This design was run with modified .lib files in place of the original ASAP7 PDK's. Gate delays, capacitances and power were changed (see the excerpt below), so these are not the results of the original ASAP7. The PDK's .lef, .gds and wire RC files are unchanged.

$ cat config.mk
export PLATFORM = asap7
export DESIGN_NAME = uart_rx_cmd_ctrl
export DESIGN_NICKNAME = d
export VERILOG_FILES = /design/src/rtl/uart_rx_cmd_ctrl.sv
export SDC_FILE = /design/constraint.sdc
export NUM_CORES = 1
export LEC_CHECK = 0
export ABC_AREA = 0
export BC_NLDM_LIB_FILES = /design/modified/asap7sc7p5t_AO_RVT_FF_nldm_211120.lib /design/modified/asap7sc7p5t_INVBUF_RVT_FF_nldm_220122.lib /design/modified/asap7sc7p5t_OA_RVT_FF_nldm_211120.lib /design/modified/asap7sc7p5t_SIMPLE_RVT_FF_nldm_211120.lib /design/modified/asap7sc7p5t_SEQ_RVT_FF_nldm_220123.lib
export BUFFER_PORTS_ARGS = -buffer_cell BUFx2_ASAP7_75t_R
export CORE_MARGIN = 1
export CORE_UTILIZATION = 45
export CORNER = BC
export DETAILED_ROUTE_END_ITERATION = 16
export HOLD_SLACK_MARGIN = 5.0
export PLACE_DENSITY = 0.77
export SLEW_MARGIN = 10
export SYNTH_ARGS = -nofsm -noshare
export SYNTH_HDL_FRONTEND = slang
export SYNTH_SLANG_ARGS = --single-unit
$ cat constraint.sdc
# times in ps, capacitances in fF
create_clock -name CLK -period 320 [get_ports CLK]
set_input_delay 32 -clock CLK [delete_from_list [all_inputs] [get_ports CLK]]
set_output_delay 32 -clock CLK [all_outputs]
set_load 5 [all_outputs]
$ cat src/rtl/uart_rx_cmd_ctrl.sv
// Command sequencer behind the UART receiver: decodes framed write/read/config
// commands, masters the register file, forwards read data to the UART TX.
module uart_rx_cmd_ctrl #(
  parameter int unsigned           DATA_WIDTH     = 8,
  parameter int unsigned           ADDR_WIDTH     = 4,
  parameter int unsigned           PRESCALE_WIDTH = 5,
  parameter int unsigned           RD_TIMEOUT     = 16,
  parameter logic [DATA_WIDTH-1:0] WR_CMD         = 8'hAA,
  parameter logic [DATA_WIDTH-1:0] RD_CMD         = 8'hBB,
  parameter logic [DATA_WIDTH-1:0] CFG_CMD        = 8'hCC,
  parameter int unsigned           RST_PRESCALE   = 8,
  parameter logic                  RST_PAR_EN     = 1'b1,
  parameter logic                  RST_PAR_TYP    = 1'b0
) (
  input  logic                      CLK,
  input  logic                      RST,
  input  logic [DATA_WIDTH-1:0]     RX_P_DATA,
  input  logic                      RX_D_VLD,
  input  logic [DATA_WIDTH-1:0]     RF_RdData,
  input  logic                      RF_RdData_Valid,
  input  logic                      TX_Busy,
  output logic [PRESCALE_WIDTH-1:0] Prescale,
  output logic                      PAR_EN,
  output logic                      PAR_TYP,
  output logic [ADDR_WIDTH-1:0]     RF_Address,
  output logic [DATA_WIDTH-1:0]     RF_WrData,
  output logic                      RF_WrEn,
  output logic                      RF_RdEn,
  output logic [DATA_WIDTH-1:0]     TX_P_DATA,
  output logic                      TX_D_VLD,
  output logic                      Busy,
  output logic                      Cmd_Err
);

  localparam int unsigned CNT_W = $clog2(RD_TIMEOUT) + 1;
  localparam logic [CNT_W-1:0] CNT_LAST = CNT_W'(RD_TIMEOUT - 1);

  typedef enum logic [2:0] {
    IDLE,
    WR_ADDR,
    WR_DATA,
    RD_ADDR,
    RD_WAIT,
    TX_SEND,
    CFG_DATA
  } state_t;

  state_t state, state_nxt;

  logic [CNT_W-1:0]          cnt, cnt_nxt;
  logic [PRESCALE_WIDTH-1:0] prescale_nxt;
  logic                      par_en_nxt, par_typ_nxt;
  logic [ADDR_WIDTH-1:0]     addr_nxt;
  logic [DATA_WIDTH-1:0]     wr_data_nxt, tx_data_nxt;
  logic                      wr_en_nxt, rd_en_nxt, tx_vld_nxt, err_nxt;

  // Config byte layout: [4:0] prescale, [5] parity enable, [6] parity type.
  logic [4:0] cfg_pre;
  logic       cfg_ok;

  assign cfg_pre = RX_P_DATA[4:0];
  assign cfg_ok  = (cfg_pre == 5'd8) || (cfg_pre == 5'd16);

  always_ff @(posedge CLK or negedge RST) begin
    if (!RST) begin
      state      <= IDLE;
      cnt        <= '0;
      Prescale   <= PRESCALE_WIDTH'(RST_PRESCALE);
      PAR_EN     <= RST_PAR_EN;
      PAR_TYP    <= RST_PAR_TYP;
      RF_Address <= '0;
      RF_WrData  <= '0;
      TX_P_DATA  <= '0;
      RF_WrEn    <= 1'b0;
      RF_RdEn    <= 1'b0;
      TX_D_VLD   <= 1'b0;
      Busy       <= 1'b0;
      Cmd_Err    <= 1'b0;
    end else begin
      state      <= state_nxt;
      cnt        <= cnt_nxt;
      Prescale   <= prescale_nxt;
      PAR_EN     <= par_en_nxt;
      PAR_TYP    <= par_typ_nxt;
      RF_Address <= addr_nxt;
      RF_WrData  <= wr_data_nxt;
      TX_P_DATA  <= tx_data_nxt;
      RF_WrEn    <= wr_en_nxt;
      RF_RdEn    <= rd_en_nxt;
      TX_D_VLD   <= tx_vld_nxt;
      Busy       <= (state_nxt != IDLE);
      Cmd_Err    <= err_nxt;
    end
  end

  always_comb begin
    state_nxt    = state;
    cnt_nxt      = cnt;
    prescale_nxt = Prescale;
    par_en_nxt   = PAR_EN;
    par_typ_nxt  = PAR_TYP;
    addr_nxt     = RF_Address;
    wr_data_nxt  = RF_WrData;
    tx_data_nxt  = TX_P_DATA;
    wr_en_nxt    = 1'b0;
    rd_en_nxt    = 1'b0;
    tx_vld_nxt   = 1'b0;
    err_nxt      = 1'b0;

    case (state)
      IDLE: begin
        if (RX_D_VLD) begin
          if (RX_P_DATA == WR_CMD)       state_nxt = WR_ADDR;
          else if (RX_P_DATA == RD_CMD)  state_nxt = RD_ADDR;
          else if (RX_P_DATA == CFG_CMD) state_nxt = CFG_DATA;
          else                           err_nxt   = 1'b1;
        end
      end

      WR_ADDR: begin
        if (RX_D_VLD) begin
          addr_nxt  = RX_P_DATA[ADDR_WIDTH-1:0];
          state_nxt = WR_DATA;
        end
      end

      WR_DATA: begin
        if (RX_D_VLD) begin
          wr_data_nxt = RX_P_DATA;
          wr_en_nxt   = 1'b1;
          state_nxt   = IDLE;
        end
      end

      RD_ADDR: begin
        if (RX_D_VLD) begin
          addr_nxt  = RX_P_DATA[ADDR_WIDTH-1:0];
          rd_en_nxt = 1'b1;
          cnt_nxt   = '0;
          state_nxt = RD_WAIT;
        end
      end

      // Read data wins over timeout when both land on the last wait cycle.
      RD_WAIT: begin
        err_nxt = RX_D_VLD;
        if (RF_RdData_Valid) begin
          tx_data_nxt = RF_RdData;
          state_nxt   = TX_SEND;
        end else if (cnt == CNT_LAST) begin
          err_nxt   = 1'b1;
          state_nxt = IDLE;
        end else begin
          cnt_nxt = cnt + CNT_W'(1);
        end
      end

      TX_SEND: begin
        err_nxt = RX_D_VLD;
        if (!TX_Busy) begin
          tx_vld_nxt = 1'b1;
          state_nxt  = IDLE;
        end
      end

      CFG_DATA: begin
        if (RX_D_VLD) begin
          if (cfg_ok) begin
            prescale_nxt = PRESCALE_WIDTH'(cfg_pre);
            par_en_nxt   = RX_P_DATA[5];
            par_typ_nxt  = RX_P_DATA[6];
          end else begin
            err_nxt = 1'b1;
          end
          state_nxt = IDLE;
        end
      end

      default: state_nxt = IDLE;
    endcase
  end

  a_one_strobe: assert property (@(posedge CLK) disable iff (!RST)
    $onehot0({RF_WrEn, RF_RdEn, TX_D_VLD}));

  a_busy_state: assert property (@(posedge CLK) disable iff (!RST)
    Busy == (state != IDLE));

endmodule

$ cat asap7_excerpts/config.mk
# Some lines of asap7/config.mk
# The design's config.mk overrides what is set with ?=.
export DONT_USE_CELLS          = *x1p*_ASAP7* *xp*_ASAP7*
export DONT_USE_CELLS          += SDF* ICG*
export IO_PLACER_H             ?= M4
export IO_PLACER_V             ?= M5
export MIN_ROUTING_LAYER       ?= M2
export MIN_CLK_ROUTING_LAYER   ?= M4
export MAX_ROUTING_LAYER       ?= M7
$ cat asap7_excerpts/tech.lef
# Some lines of asap7/lef/asap7_tech_1x_201209.lef
LAYER M2
  TYPE ROUTING ;
  DIRECTION HORIZONTAL ;
  WIDTH 0.018 ;
  PITCH 0.045 0.036 ;
END M2
LAYER M3
  TYPE ROUTING ;
  DIRECTION VERTICAL ;
  PITCH 0.036 ;
  WIDTH 0.018 ;
END M3
LAYER M4
  TYPE ROUTING ;
  DIRECTION HORIZONTAL ;
  PITCH 0.048 ;
  WIDTH 0.024 ;
END M4
LAYER M5
  TYPE ROUTING ;
  DIRECTION VERTICAL ;
  PITCH 0.048 ;
  WIDTH 0.024 ;
END M5
LAYER M6
  TYPE ROUTING ;
  DIRECTION HORIZONTAL ;
  PITCH 0.064 ;
  WIDTH 0.032 ;
END M6
LAYER M7
  TYPE ROUTING ;
  DIRECTION VERTICAL ;
  PITCH 0.064 ;
  WIDTH 0.032 ;
  TYPE ROUTING ;
  DIRECTION VERTICAL ;
END M7
# Some lines of asap7/lef/asap7sc7p5t_28_R_1x_220121a.lef
SITE asap7sc7p5t
  CLASS CORE ;
  SIZE 0.054 BY 0.270 ;
END asap7sc7p5t
$ cat asap7_excerpts/setRC.tcl
# Some lines of asap7/setRC.tcl
# Resistance in kohm and capacitance in fF, per um of wire. Final timing uses extracted values instead.
set_layer_rc -layer M2 -resistance 4.62311E-02 -capacitance 1.84542E-01
set_layer_rc -layer M3 -resistance 3.63251E-02 -capacitance 1.53955E-01
set_layer_rc -layer M4 -resistance 2.03083E-02 -capacitance 1.89434E-01
set_layer_rc -layer M5 -resistance 1.93005E-02 -capacitance 1.71593E-01
set_layer_rc -layer M6 -resistance 1.18619E-02 -capacitance 1.76146E-01
set_layer_rc -layer M7 -resistance 1.25311E-02 -capacitance 1.47030E-01
set_wire_rc -signal -resistance 3.23151E-02 -capacitance 1.73323E-01
set_wire_rc -clock -resistance 5.13971E-02 -capacitance 1.44549E-01
$ cat asap7_excerpts/modified/cells.lib
/* modified .lib (not the original values) */
/* Excerpt of the modified library that the flow read. It holds, for a selection of cell families,
   the type with the most total area after synthesis. Some cells of the worst setup path after
   layout are included. Delay tables are given for some arcs of that path, cut to the rows and
   columns near its slews and loads. Where several tables fit an arc's edges, the slowest sets its
   delay; tables that set no delay on this path are left out. Further tables are examples, with
   their first few index points only. All files have the units and conditions of the first. Other
   cells, attributes and tables are omitted. */
/* /design/modified/asap7sc7p5t_AO_RVT_FF_nldm_211120.lib (modified) */
library (asap7sc7p5t_AO_RVT_FF_nldm_211120) {
  delay_model : table_lookup;
  capacitive_load_unit (1,ff);
  leakage_power_unit : "1pW";
  time_unit : "1ps";
  voltage_unit : "1V";
  input_threshold_pct_fall : 50;
  input_threshold_pct_rise : 50;
  nom_voltage : 0.77;
  output_threshold_pct_fall : 50;
  output_threshold_pct_rise : 50;
  slew_lower_threshold_pct_fall : 10;
  slew_lower_threshold_pct_rise : 10;
  slew_upper_threshold_pct_fall : 90;
  slew_upper_threshold_pct_rise : 90;
  lu_table_template (delay_template_7x7_x1) {
    variable_1 : input_net_transition;
    variable_2 : total_output_net_capacitance;
  }
  power_lut_template (power_template_7x7_x1) {
    variable_1 : input_transition_time;
    variable_2 : total_output_net_capacitance;
  }
  cell (AO21x1_ASAP7_75t_R) {
    area : 0.08748;
    leakage_power () {
      value : 64.7919;
    }
    pin (Y) {
      direction : output;
      function : "(A1 * A2) + (B)";
      internal_power () {
        related_pin : "B";
        when : "(!A1 * !A2)";
        rise_power (power_template_7x7_x1) {
          index_1 ("5, 10");
          index_2 ("0.72, 1.44");
          values ( \
            "0.176879, 0.185201", \
            "0.168386, 0.175234" \
          );
        }
      }
    }
    pin (A1) {
      direction : input;
      capacitance : 0.892812;
    }
    pin (A2) {
      direction : input;
      capacitance : 0.913209;
    }
    pin (B) {
      direction : input;
      capacitance : 0.913627;
    }
  }
  cell (AO32x1_ASAP7_75t_R) {
    area : 0.11664;
    pin (Y) {
      direction : output;
      function : "(A1 * A2 * A3) + (B1 * B2)";
      timing () {
        related_pin : "B2";
        timing_sense : positive_unate;
        timing_type : combinational;
        when : "(A1 * A2 * !A3 * B1)";
        cell_fall (delay_template_7x7_x1) {
          index_1 ("10, 20");
          index_2 ("0.72, 1.44");
          values ( \
            "20.128, 22.3661", \
            "22.9541, 25.174" \
          );
        }
      }
    }
    pin (A1) {
      direction : input;
      capacitance : 0.800544;
    }
    pin (A2) {
      direction : input;
      capacitance : 0.676421;
    }
    pin (A3) {
      direction : input;
      capacitance : 0.745125;
    }
    pin (B1) {
      direction : input;
      capacitance : 0.699709;
    }
    pin (B2) {
      direction : input;
      capacitance : 0.638048;
    }
  }
}
/* /design/modified/asap7sc7p5t_INVBUF_RVT_FF_nldm_220122.lib (modified) */
library (asap7sc7p5t_INVBUF_RVT_FF_nldm_211120) {
  lu_table_template (delay_template_7x7_x1) {
    variable_1 : input_net_transition;
    variable_2 : total_output_net_capacitance;
  }
  cell (BUFx2_ASAP7_75t_R) {
    area : 0.0729;
    leakage_power () {
      value : 90.4577;
    }
    pin (Y) {
      direction : output;
      function : "A";
      timing () {
        related_pin : "A";
        timing_sense : positive_unate;
        timing_type : combinational;
        cell_rise (delay_template_7x7_x1) {
          index_1 ("5, 10");
          index_2 ("1.44, 2.88, 5.76");
          values ( \
            "10.6514, 12.571, 15.9749", \
            "11.9312, 13.846, 17.252" \
          );
        }
      }
    }
    pin (A) {
      direction : input;
      capacitance : 0.669369;
    }
  }
  cell (INVx1_ASAP7_75t_R) {
    area : 0.04374;
    leakage_power () {
      value : 38.8133;
    }
    pin (Y) {
      direction : output;
      function : "!A";
      timing () {
        related_pin : "A";
        timing_sense : negative_unate;
        timing_type : combinational;
        cell_rise (delay_template_7x7_x1) {
          index_1 ("5, 10, 20");
          index_2 ("0.72, 1.44, 2.88");
          values ( \
            "3.86104, 5.32916, 8.20395", \
            "4.9598, 6.57931, 9.44115", \
            "6.51475, 8.66595, 12.0557" \
          );
        }
      }
    }
    pin (A) {
      direction : input;
      capacitance : 0.827296;
    }
  }
}
/* /design/modified/asap7sc7p5t_OA_RVT_FF_nldm_211120.lib (modified) */
library (asap7sc7p5t_OA_RVT_FF_nldm_211120) {
  lu_table_template (delay_template_7x7_x1) {
    variable_1 : input_net_transition;
    variable_2 : total_output_net_capacitance;
  }
  cell (OA21x2_ASAP7_75t_R) {
    area : 0.10206;
    leakage_power () {
      value : 97.0823;
    }
    pin (Y) {
      direction : output;
      function : "(A1 * B) + (A2 * B)";
      timing () {
        related_pin : "A1";
        timing_sense : positive_unate;
        timing_type : combinational;
        cell_rise (delay_template_7x7_x1) {
          index_1 ("5, 10, 20");
          index_2 ("1.44, 2.88, 5.76");
          values ( \
            "13.2553, 15.4, 19.0736", \
            "14.4939, 16.6391, 20.3099", \
            "16.8685, 18.9916, 22.655" \
          );
        }
      }
    }
    pin (A1) {
      direction : input;
      capacitance : 0.599806;
    }
    pin (A2) {
      direction : input;
      capacitance : 0.629035;
    }
    pin (B) {
      direction : input;
      capacitance : 0.617231;
    }
  }
}
/* /design/modified/asap7sc7p5t_SIMPLE_RVT_FF_nldm_211120.lib (modified) */
library (asap7sc7p5t_SIMPLE_RVT_FF_nldm_250407) {
  lu_table_template (delay_template_7x7) {
    variable_1 : input_net_transition;
    variable_2 : total_output_net_capacitance;
  }
  power_lut_template (power_template_7x7) {
    variable_1 : input_transition_time;
    variable_2 : total_output_net_capacitance;
  }
  cell (AND2x2_ASAP7_75t_R) {
    area : 0.08748;
    cell_leakage_power : 63.9726;
    leakage_power () {
      value : 63.9726;
    }
    pin (Y) {
      direction : output;
      function : "(A * B)";
      timing () {
        related_pin : "A";
        timing_sense : positive_unate;
        timing_type : combinational;
        cell_rise (delay_template_7x7) {
          index_1 ("5, 10");
          index_2 ("1.44, 2.88");
          values ( \
            "16.1258, 18.887", \
            "17.2021, 19.9607" \
          );
        }
      }
    }
    pin (A) {
      direction : input;
      capacitance : 0.752151;
    }
    pin (B) {
      direction : input;
      capacitance : 0.767425;
    }
  }
  cell (NAND2x1_ASAP7_75t_R) {
    area : 0.08748;
    cell_leakage_power : 69.3717;
    leakage_power () {
      value : 69.3717;
    }
    pin (Y) {
      direction : output;
      function : "(!A) + (!B)";
      timing () {
        related_pin : "A";
        timing_sense : negative_unate;
        timing_type : combinational;
        cell_rise (delay_template_7x7) {
          index_1 ("5, 10");
          index_2 ("0.72, 1.44, 2.88");
          values ( \
            "9.53858, 12.0014, 16.7886", \
            "11.5546, 14.0321, 18.852" \
          );
        }
      }
    }
    pin (A) {
      direction : input;
      capacitance : 1.04661;
    }
    pin (B) {
      direction : input;
      capacitance : 1.04813;
    }
  }
  cell (NOR2x1_ASAP7_75t_R) {
    area : 0.08748;
    cell_leakage_power : 68.3506;
    leakage_power () {
      value : 68.3506;
    }
    pin (Y) {
      direction : output;
      function : "(!A * !B)";
      timing () {
        related_pin : "A";
        timing_sense : negative_unate;
        timing_type : combinational;
        cell_rise (delay_template_7x7) {
          index_1 ("5, 10, 20");
          index_2 ("0.72, 1.44");
          values ( \
            "7.41358, 9.47765", \
            "8.74522, 10.8752", \
            "10.4608, 13.0003" \
          );
        }
      }
      internal_power () {
        related_pin : "B";
        rise_power (power_template_7x7) {
          index_1 ("5, 10");
          index_2 ("0.72, 1.44, 2.88");
          values ( \
            "0.60026, 0.614132, 0.625289", \
            "0.584837, 0.596341, 0.611502" \
          );
        }
      }
    }
    pin (A) {
      direction : input;
      capacitance : 1.07855;
    }
    pin (B) {
      direction : input;
      capacitance : 1.09315;
    }
  }
  cell (OR3x1_ASAP7_75t_R) {
    area : 0.08748;
    cell_leakage_power : 71.3506;
    leakage_power () {
      value : 71.3506;
    }
    pin (Y) {
      direction : output;
      function : "(A) + (B) + (C)";
      timing () {
        related_pin : "C";
        timing_sense : positive_unate;
        timing_type : combinational;
        cell_fall (delay_template_7x7) {
          index_1 ("20, 40, 80");
          index_2 ("0.72, 1.44");
          values ( \
            "31.4926, 35.0942", \
            "35.0897, 38.8101", \
            "40.705, 44.5776" \
          );
        }
      }
    }
    pin (A) {
      direction : input;
      capacitance : 0.719065;
    }
    pin (B) {
      direction : input;
      capacitance : 0.674506;
    }
    pin (C) {
      direction : input;
      capacitance : 0.710895;
    }
  }
  cell (OR3x2_ASAP7_75t_R) {
    area : 0.10206;
    pin (Y) {
      direction : output;
      function : "(A) + (B) + (C)";
      timing () {
        related_pin : "C";
        timing_sense : positive_unate;
        timing_type : combinational;
        cell_fall (delay_template_7x7) {
          index_1 ("5, 10, 20, 40, 80");
          index_2 ("1.44, 2.88, 5.76, 11.52");
          values ( \
            "34.4438, 38.5663, 45.2155, 56.3986", \
            "35.7064, 39.8215, 46.4689, 57.6543", \
            "38.1024, 42.212, 48.8693, 60.0412", \
            "42.2691, 46.466, 53.2181, 64.4552", \
            "48.778, 53.0945, 60.0216, 71.4959" \
          );
        }
      }
    }
    pin (A) {
      direction : input;
      capacitance : 0.720028;
    }
    pin (B) {
      direction : input;
      capacitance : 0.674447;
    }
    pin (C) {
      direction : input;
      capacitance : 0.707749;
    }
  }
  cell (TIEHIx1_ASAP7_75t_R) {
    area : 0.04374;
    cell_leakage_power : 0.882143;
    leakage_power () {
      value : 0.882143;
    }
    pin (H) {
      direction : output;
      function : "1";
    }
  }
  cell (XNOR2x2_ASAP7_75t_R) {
    area : 0.16038;
    cell_leakage_power : 146.647;
    leakage_power () {
      value : 146.647;
    }
    pin (Y) {
      direction : output;
      function : "(A * B) + (!A * !B)";
      timing () {
        related_pin : "A";
        timing_sense : non_unate;
        timing_type : combinational;
        cell_rise (delay_template_7x7) {
          index_1 ("5, 10, 20");
          index_2 ("1.44, 2.88, 5.76");
          values ( \
            "23.6382, 26.2231, 30.8638", \
            "24.9554, 27.5464, 32.1824", \
            "27.2607, 29.8484, 34.4964" \
          );
        }
      }
    }
    pin (A) {
      direction : input;
      capacitance : 1.21211;
    }
    pin (B) {
      direction : input;
      capacitance : 1.13606;
    }
  }
}
/* /design/modified/asap7sc7p5t_SEQ_RVT_FF_nldm_220123.lib (modified) */
library (asap7sc7p5t_SEQ_RVT_FF_nldm_220123) {
  lu_table_template (delay_template_7x7) {
    variable_1 : input_net_transition;
    variable_2 : total_output_net_capacitance;
  }
  power_lut_template (passive_power_template_7x1) {
    variable_1 : input_transition_time;
  }
  cell (DFFASRHQNx1_ASAP7_75t_R) {
    area : 0.37908;
    leakage_power () {
      value : 184.951;
    }
    pin (QN) {
      direction : output;
      function : "IQN";
      timing () {
        related_pin : "CLK";
        timing_sense : non_unate;
        timing_type : rising_edge;
        cell_fall (delay_template_7x7) {
          index_1 ("20, 40");
          index_2 ("1.44, 2.88, 5.76");
          values ( \
            "39.8488, 45.4782, 54.0497", \
            "43.5394, 49.1607, 57.7391" \
          );
        }
      }
    }
    pin (CLK) {
      direction : input;
      capacitance : 0.4629;
      internal_power () {
        when : "(!D * !RESETN * !SETN * !QN)";
        rise_power (passive_power_template_7x1) {
          index_1 ("5, 10, 20");
          values ( \
            "0.531855, 0.524159, 0.516705" \
          );
        }
      }
    }
    pin (D) {
      direction : input;
      capacitance : 0.573555;
    }
    pin (RESETN) {
      direction : input;
      capacitance : 0.738676;
    }
    pin (SETN) {
      direction : input;
      capacitance : 1.0713;
    }
    ff (IQN,IQNN) {
      clear : "!SETN";
      clocked_on : "CLK";
      next_state : "!D";
      preset : "!RESETN";
    }
  }
}
# results with the modified .lib
# == Word level (Yosys, flattened, before mapping) ==
# Cells that the tools add are included.
# classes
n_eq_ne,15
addsub,1
n_lt_le_gt_ge,0
mux,29
bitwise_logic,0
n_mul,0
reduce_logical,11
shift,0
n_div,0
# op_table
cell,n
two-way mux 3 bit,10
equality test 8 bit (second input constant),3
case mux 3 bit (6 select lines),1
two-way mux 5 bit,3
two-way mux 1 bit,13
equality test 5 x 4 -> 1 bit (second input constant),2
case mux 5 bit (2 select lines),1
equality test 3 bit (second input constant),3
equality test 3 x 2 -> 1 bit (second input constant),2
!= test 2 bit (second input constant),3
AND reduction 2 bit,3
adder 5 x 1 -> 5 bit (second input constant),1
equality test 5 bit (second input constant),1
case mux 1 bit (4 select lines),1
AND reduction 4 bit,1
OR reduction 2 bit,2
equality test 3 x 1 -> 1 bit (second input constant),1
logical NOT 3 bit,1
AND reduction 3 bit,1
nonzero test 3 bit,1
nonzero test 2 bit,1
logical OR 1 bit,1
# word_totals
mem_bits_ro,0
latchBits,0
ram_bits,0
register_bits,40
wordCells,69
out_inout_bits,32
inputBits,21
mem_count,0

# == Logic depth before layout (Yosys ltp) ==
# logic_depth
word_depth,7
mapped_depth,7
depth_no_buf,5

# == Worst setup path before layout ==
# No wires, ideal clock.
# synth_timing
path_kind,reg-to-reg
start,register cnt[0]
end,register Busy
setup_ps,5.7
slack_ps,92.4
t_arrival_ps,221.9
synth_period_minus_slack_ps,227.6
path_buffers,0
required_time_ps,314.3
stages_incl_launch_ff,6
cell_sequence,DFFASRHQNx1 OR3x2 OR3x1 AO32x1 OR3x2 OR3x2
# synth_between
elab_chain_len,5
# synth_rtl
element,line_no,rtl
from (decl),50,"logic [CNT_W-1:0] cnt, cnt_nxt;"
from (signal assigned),81,cnt <= cnt_nxt;
equality test 5 x 4 -> 1 bit,150,end else if (cnt == CNT_LAST) begin
two-way mux 3 bit,150,
two-way mux 3 bit,147,if (RF_RdData_Valid) begin
case mux 3 bit (6 select lines),110,case (state)
via state_nxt[2],48,"state_t state, state_nxt;"
nonzero test 3 bit,91,Busy <= (state_nxt != IDLE);
to (signal assigned),91,
to (decl),31,"output logic Busy,"
# The timed path passes the listed nets, and every way through them passes these cells.
# A chain may end at the register's enable or synchronous reset.

# == Worst setup path after layout ==
# Ends and elaborated chain as after synthesis.

# == The excerpt's cells in the synthesized netlist ==
# synth_cell_usage
cell_type,n,area_um2
DFFASRHQNx1,40,15.163
AO21x1,27,2.362
NOR2x1,24,2.100
INVx1,42,1.837
OA21x2,9,0.919
AND2x2,8,0.700
BUFx2,6,0.437
OR3x1,4,0.350
XNOR2x2,2,0.321
OR3x2,3,0.306
NAND2x1,2,0.175
AO32x1,1,0.117
TIEHIx1,1,0.044
types not in the excerpt (14),28,3.178
all cells,197,28.008

# == Worst setup path after layout, arc by arc ==
# With extracted wires. A load is pins plus wire; the timer also models wire resistance, so a delay can differ from the table's value at that load.
# layout_path_start
path_kind,reg-to-reg
launch_clk_at_ps,32.2
# layout_arcs
cell_type,pins,edges,wire_delay_in_ps,input_slew_ps,output_load_fF,arc_delay_ps
DFFASRHQNx1,CLK to QN,rise to fall,0.0,21.1,5.35,52.9
OR3x2,C to Y,fall to fall,0.4,35.8,5.13,50.7
OR3x1,C to Y,fall to fall,0.3,28.9,1.40,36.5
AO32x1,B2 to Y,fall to fall,0.1,17.7,0.76,22.4
OR3x2,C to Y,fall to fall,0.1,8.1,1.50,35.3
OR3x2,C to Y,fall to fall,0.2,14.3,0.65,34.5
# layout_capture
t_arrival_ps,265.5
required_time_ps,348.3
slack_ps,82.8

# results with the modified .lib
==> metrics.txt <==
Mean Syn Cell Area=about 0.14 sq um; CP max-delay cell=DFFASRHQNx1; P&R area growth vs syn=26.3%; Multi-input gate area=approximately 11 sq um; CTS buffer count=5; Max FO, Critical Path=6; CTS Hold Bufs=0; Power Density=33600 nW/um^2; Register Area=around 15 sq um; DRT antenna net count=0; Final Skew=approximately 3.2 ps; First-pass DRT Iterations=2; CP arrival=266 ps; post-layout net count=~310; Buf/Inv on CP=0; vias per inst=5.58; Pleak=~16 nW; Setup crit end kind=register; # rows=28; Slew HR=58.4%; DP Worst Slack=around 86 ps; synthesized cell area=about 28 sq um; TNS Setup=0 ps; Setup WS post-layout=approximately 83 ps; final hold vios=0; critical path class=reg2reg; Clock Path Buffers=2; Max Cap Viol=0; grt M3 use=11.4%; status=completed; routed length per instance=about 1.4 um; synth warn=1; first-pass GRT wire length=about 800 um; worst endpoint required time=approximately 350 ps; Min-Delay Path Class=in2reg; CTS tree=done; port bufs=between 50 and 60; Mapped Cells=~200; Final Max Tran Viols=0; DIE AREA=between 90 and 100 sq um; vias in the first global route=~1800; CP Launch Type=register; unrepaired setup endpoints after global routing=false; worst vdd ir=approximately 5.5 mV; R2R cell count=5; clock transition at the registers of the reported paths=roughly 22 ps; FF+latch count, synth=40; Netlist cell types=27; RR Startpoint=cnt[0]; setup bufs post-CTS=0; IO Count=53; Max Clk Rate=4220 MHz; slowest stage delay, CP=53 ps; CTS sink cnt=40; worst slew pin tran=133 ps; post-layout minimum cycle time=237 ps; most frequent cells in the layout=58 x BUFx2, 42 x INVx1, 40 x DFFASRHQNx1, 40 x TIEHIx1, 27 x AO21x1; routing usage on M4=under 10%; overall routing resource usage=6.34%; reg2reg setup slack=83 ps; HPWL after DPL=368 um; H-tree Lvls=2; commonest non-fill, non-tap cell in the layout=BUFx2; M2 usage=between 10% and 20%; post-cts resize count=0; total grt overflow=0; Root Buffer=BUFx2; Largest delay share family, worst path=simple AND/OR/NAND/NOR gates; share of layout cells above drive strength 1=31.3%; fillers=between 300 and 400; Core Region=59.2 sq um; DIE HEIGHT=between 9 and 10 um; cell count along the critical path=5; largest net degree at the start of global routing=41; Yosys top cell area share=a little over half; Most Crowded Layer GR=M2; global placer's final weighted congestion=0.531; Iter 0 DRT Violations=45; cell taking the most area after synthesis=DFFASRHQNx1; part of the cycle the worst path needs=74.1%; n_diodes=0; die width=9.89 um; DR vias=1937; final WL=roughly 480 um; Worst setup startpoint=cnt[0]; RR Endpoint=Busy; starting density of the core=a little under half; most frequent CP cell=OR3x2; drt drc=0; post-synthesis sequential area ratio=roughly 54%; CP Cell Sequence=OR3x2 > OR3x1 > AO32x1 > OR3x2 > OR3x2; CP endpoint=Busy; final setup fails=0; Synth area leaders=DFFASRHQNx1 54%, AO21x1 8.4%, NOR2x1 7.5%, INVx1 6.6%, OA21x2 3.3%; worst skew pair latency=approximately 33 ps
worst reg2reg max path, delay by kind of cell, from the launching register on:
family,cells,stage delay [ps]
and+or+nand+nor,4,158
AOI/OAI and AO/OA,1,22
DFF,1,53
metrics by stage:
step	total power [W]	hold WS [ps]	instance area (sq um)	std cells	utilization [%]
after floorplan	0.000972	9.05	29.7	236	-
after global placement	0.00109	34.1	34.7	338	58.6
after detailed placement	0.00109	33.9	34.7	338	58.6
after CTS	0.00119	7.01	35.3	346	59.7
after global routing	0.00122	5.01	35.4	347	59.8
final	0.00119	7.89	35.4	347	59.8
worst min-delay path by stage:
stage | startpoint | endpoint | slack, ps | depth (start not counted)
detailed placement | Prescale[4] | Prescale[4] | 34 | 1
floorplan | RST | PAR_EN | 9 | 0
finish | RF_RdData[0] | TX_P_DATA[0] | 8 | 2
global placement | Prescale[4] | Prescale[4] | 34 | 1
global route | RF_RdData[0] | TX_P_DATA[0] | 5 | 2
CTS | RF_RdData[0] | TX_P_DATA[0] | 7 | 2
layer usage:
| metal | wire length [um] | vias up | share of wire, % |
|---|---|---|---|
| M6 | 0 | 0 | 0 |
| M2 | 175 | 1016 | 37 |
| M7 | 0 | - | 0 |
| M5 | 41 | 0 | 8.6 |
| M1 | - | 774 | - |
| M3 | 221 | 107 | 46 |
| M4 | 40 | 40 | 8.4 |
flip-flops by register name, indices dropped and copies added, names as in the netlist:
register    cells
RF_WrData       8
TX_P_DATA       8
Prescale        5
cnt             5
RF_Address      4
state           3
Busy            1
Cmd_Err         1
PAR_EN          1
PAR_TYP         1
RF_RdEn         1
RF_WrEn         1
TX_D_VLD        1
synthesized netlist by cell type (all sizes together):
cell type / count
INV: 42
DFFASRHQN: 40
AO21: 27
NOR2: 25
OA21: 9
AND2: 8
OR3: 7
BUF: 6
AND3: 5
AND4: 5
OAI21: 4
OA22: 3
OR4: 3
NAND2: 2
OR2: 2
XNOR2: 2
AND5: 1
AO221: 1
AO32: 1
AOI21: 1
NOR3: 1
OA211: 1
TIEHI: 1
where the power goes:
part           leakage (nW)  switching [W]  internal, W
Sequential             4.51      0.0000762     0.000454
Combinational          11.0       0.000254     0.000297
Clock                 0.414      0.0000607    0.0000458
Total                  16.0       0.000391     0.000796
layout make-up:
class	instances	share of cell area [%]
Tie cell	40	4.94
Tap cell	56	4.61
Clock inverter	2	0.371
Sequential cell	40	42.9
Multi-Input combinational cell	108	29.7
Inverter	42	5.19
Timing Repair Buffer	53	10.9
Clock buffer	6	1.36
kinds of logic after synthesis:
group / count (synthesis) / share of synthesized area, %
buffers and inverters: 48 / 8.12
DFF: 40 / 54.1
other: 1 / 0.156
xor gates and xnor gates: 2 / 1.15
AOI/OAI and AO/OA: 47 / 16.7
and+or+nand+nor: 59 / 19.7
(Power assumes the default switching activity.)
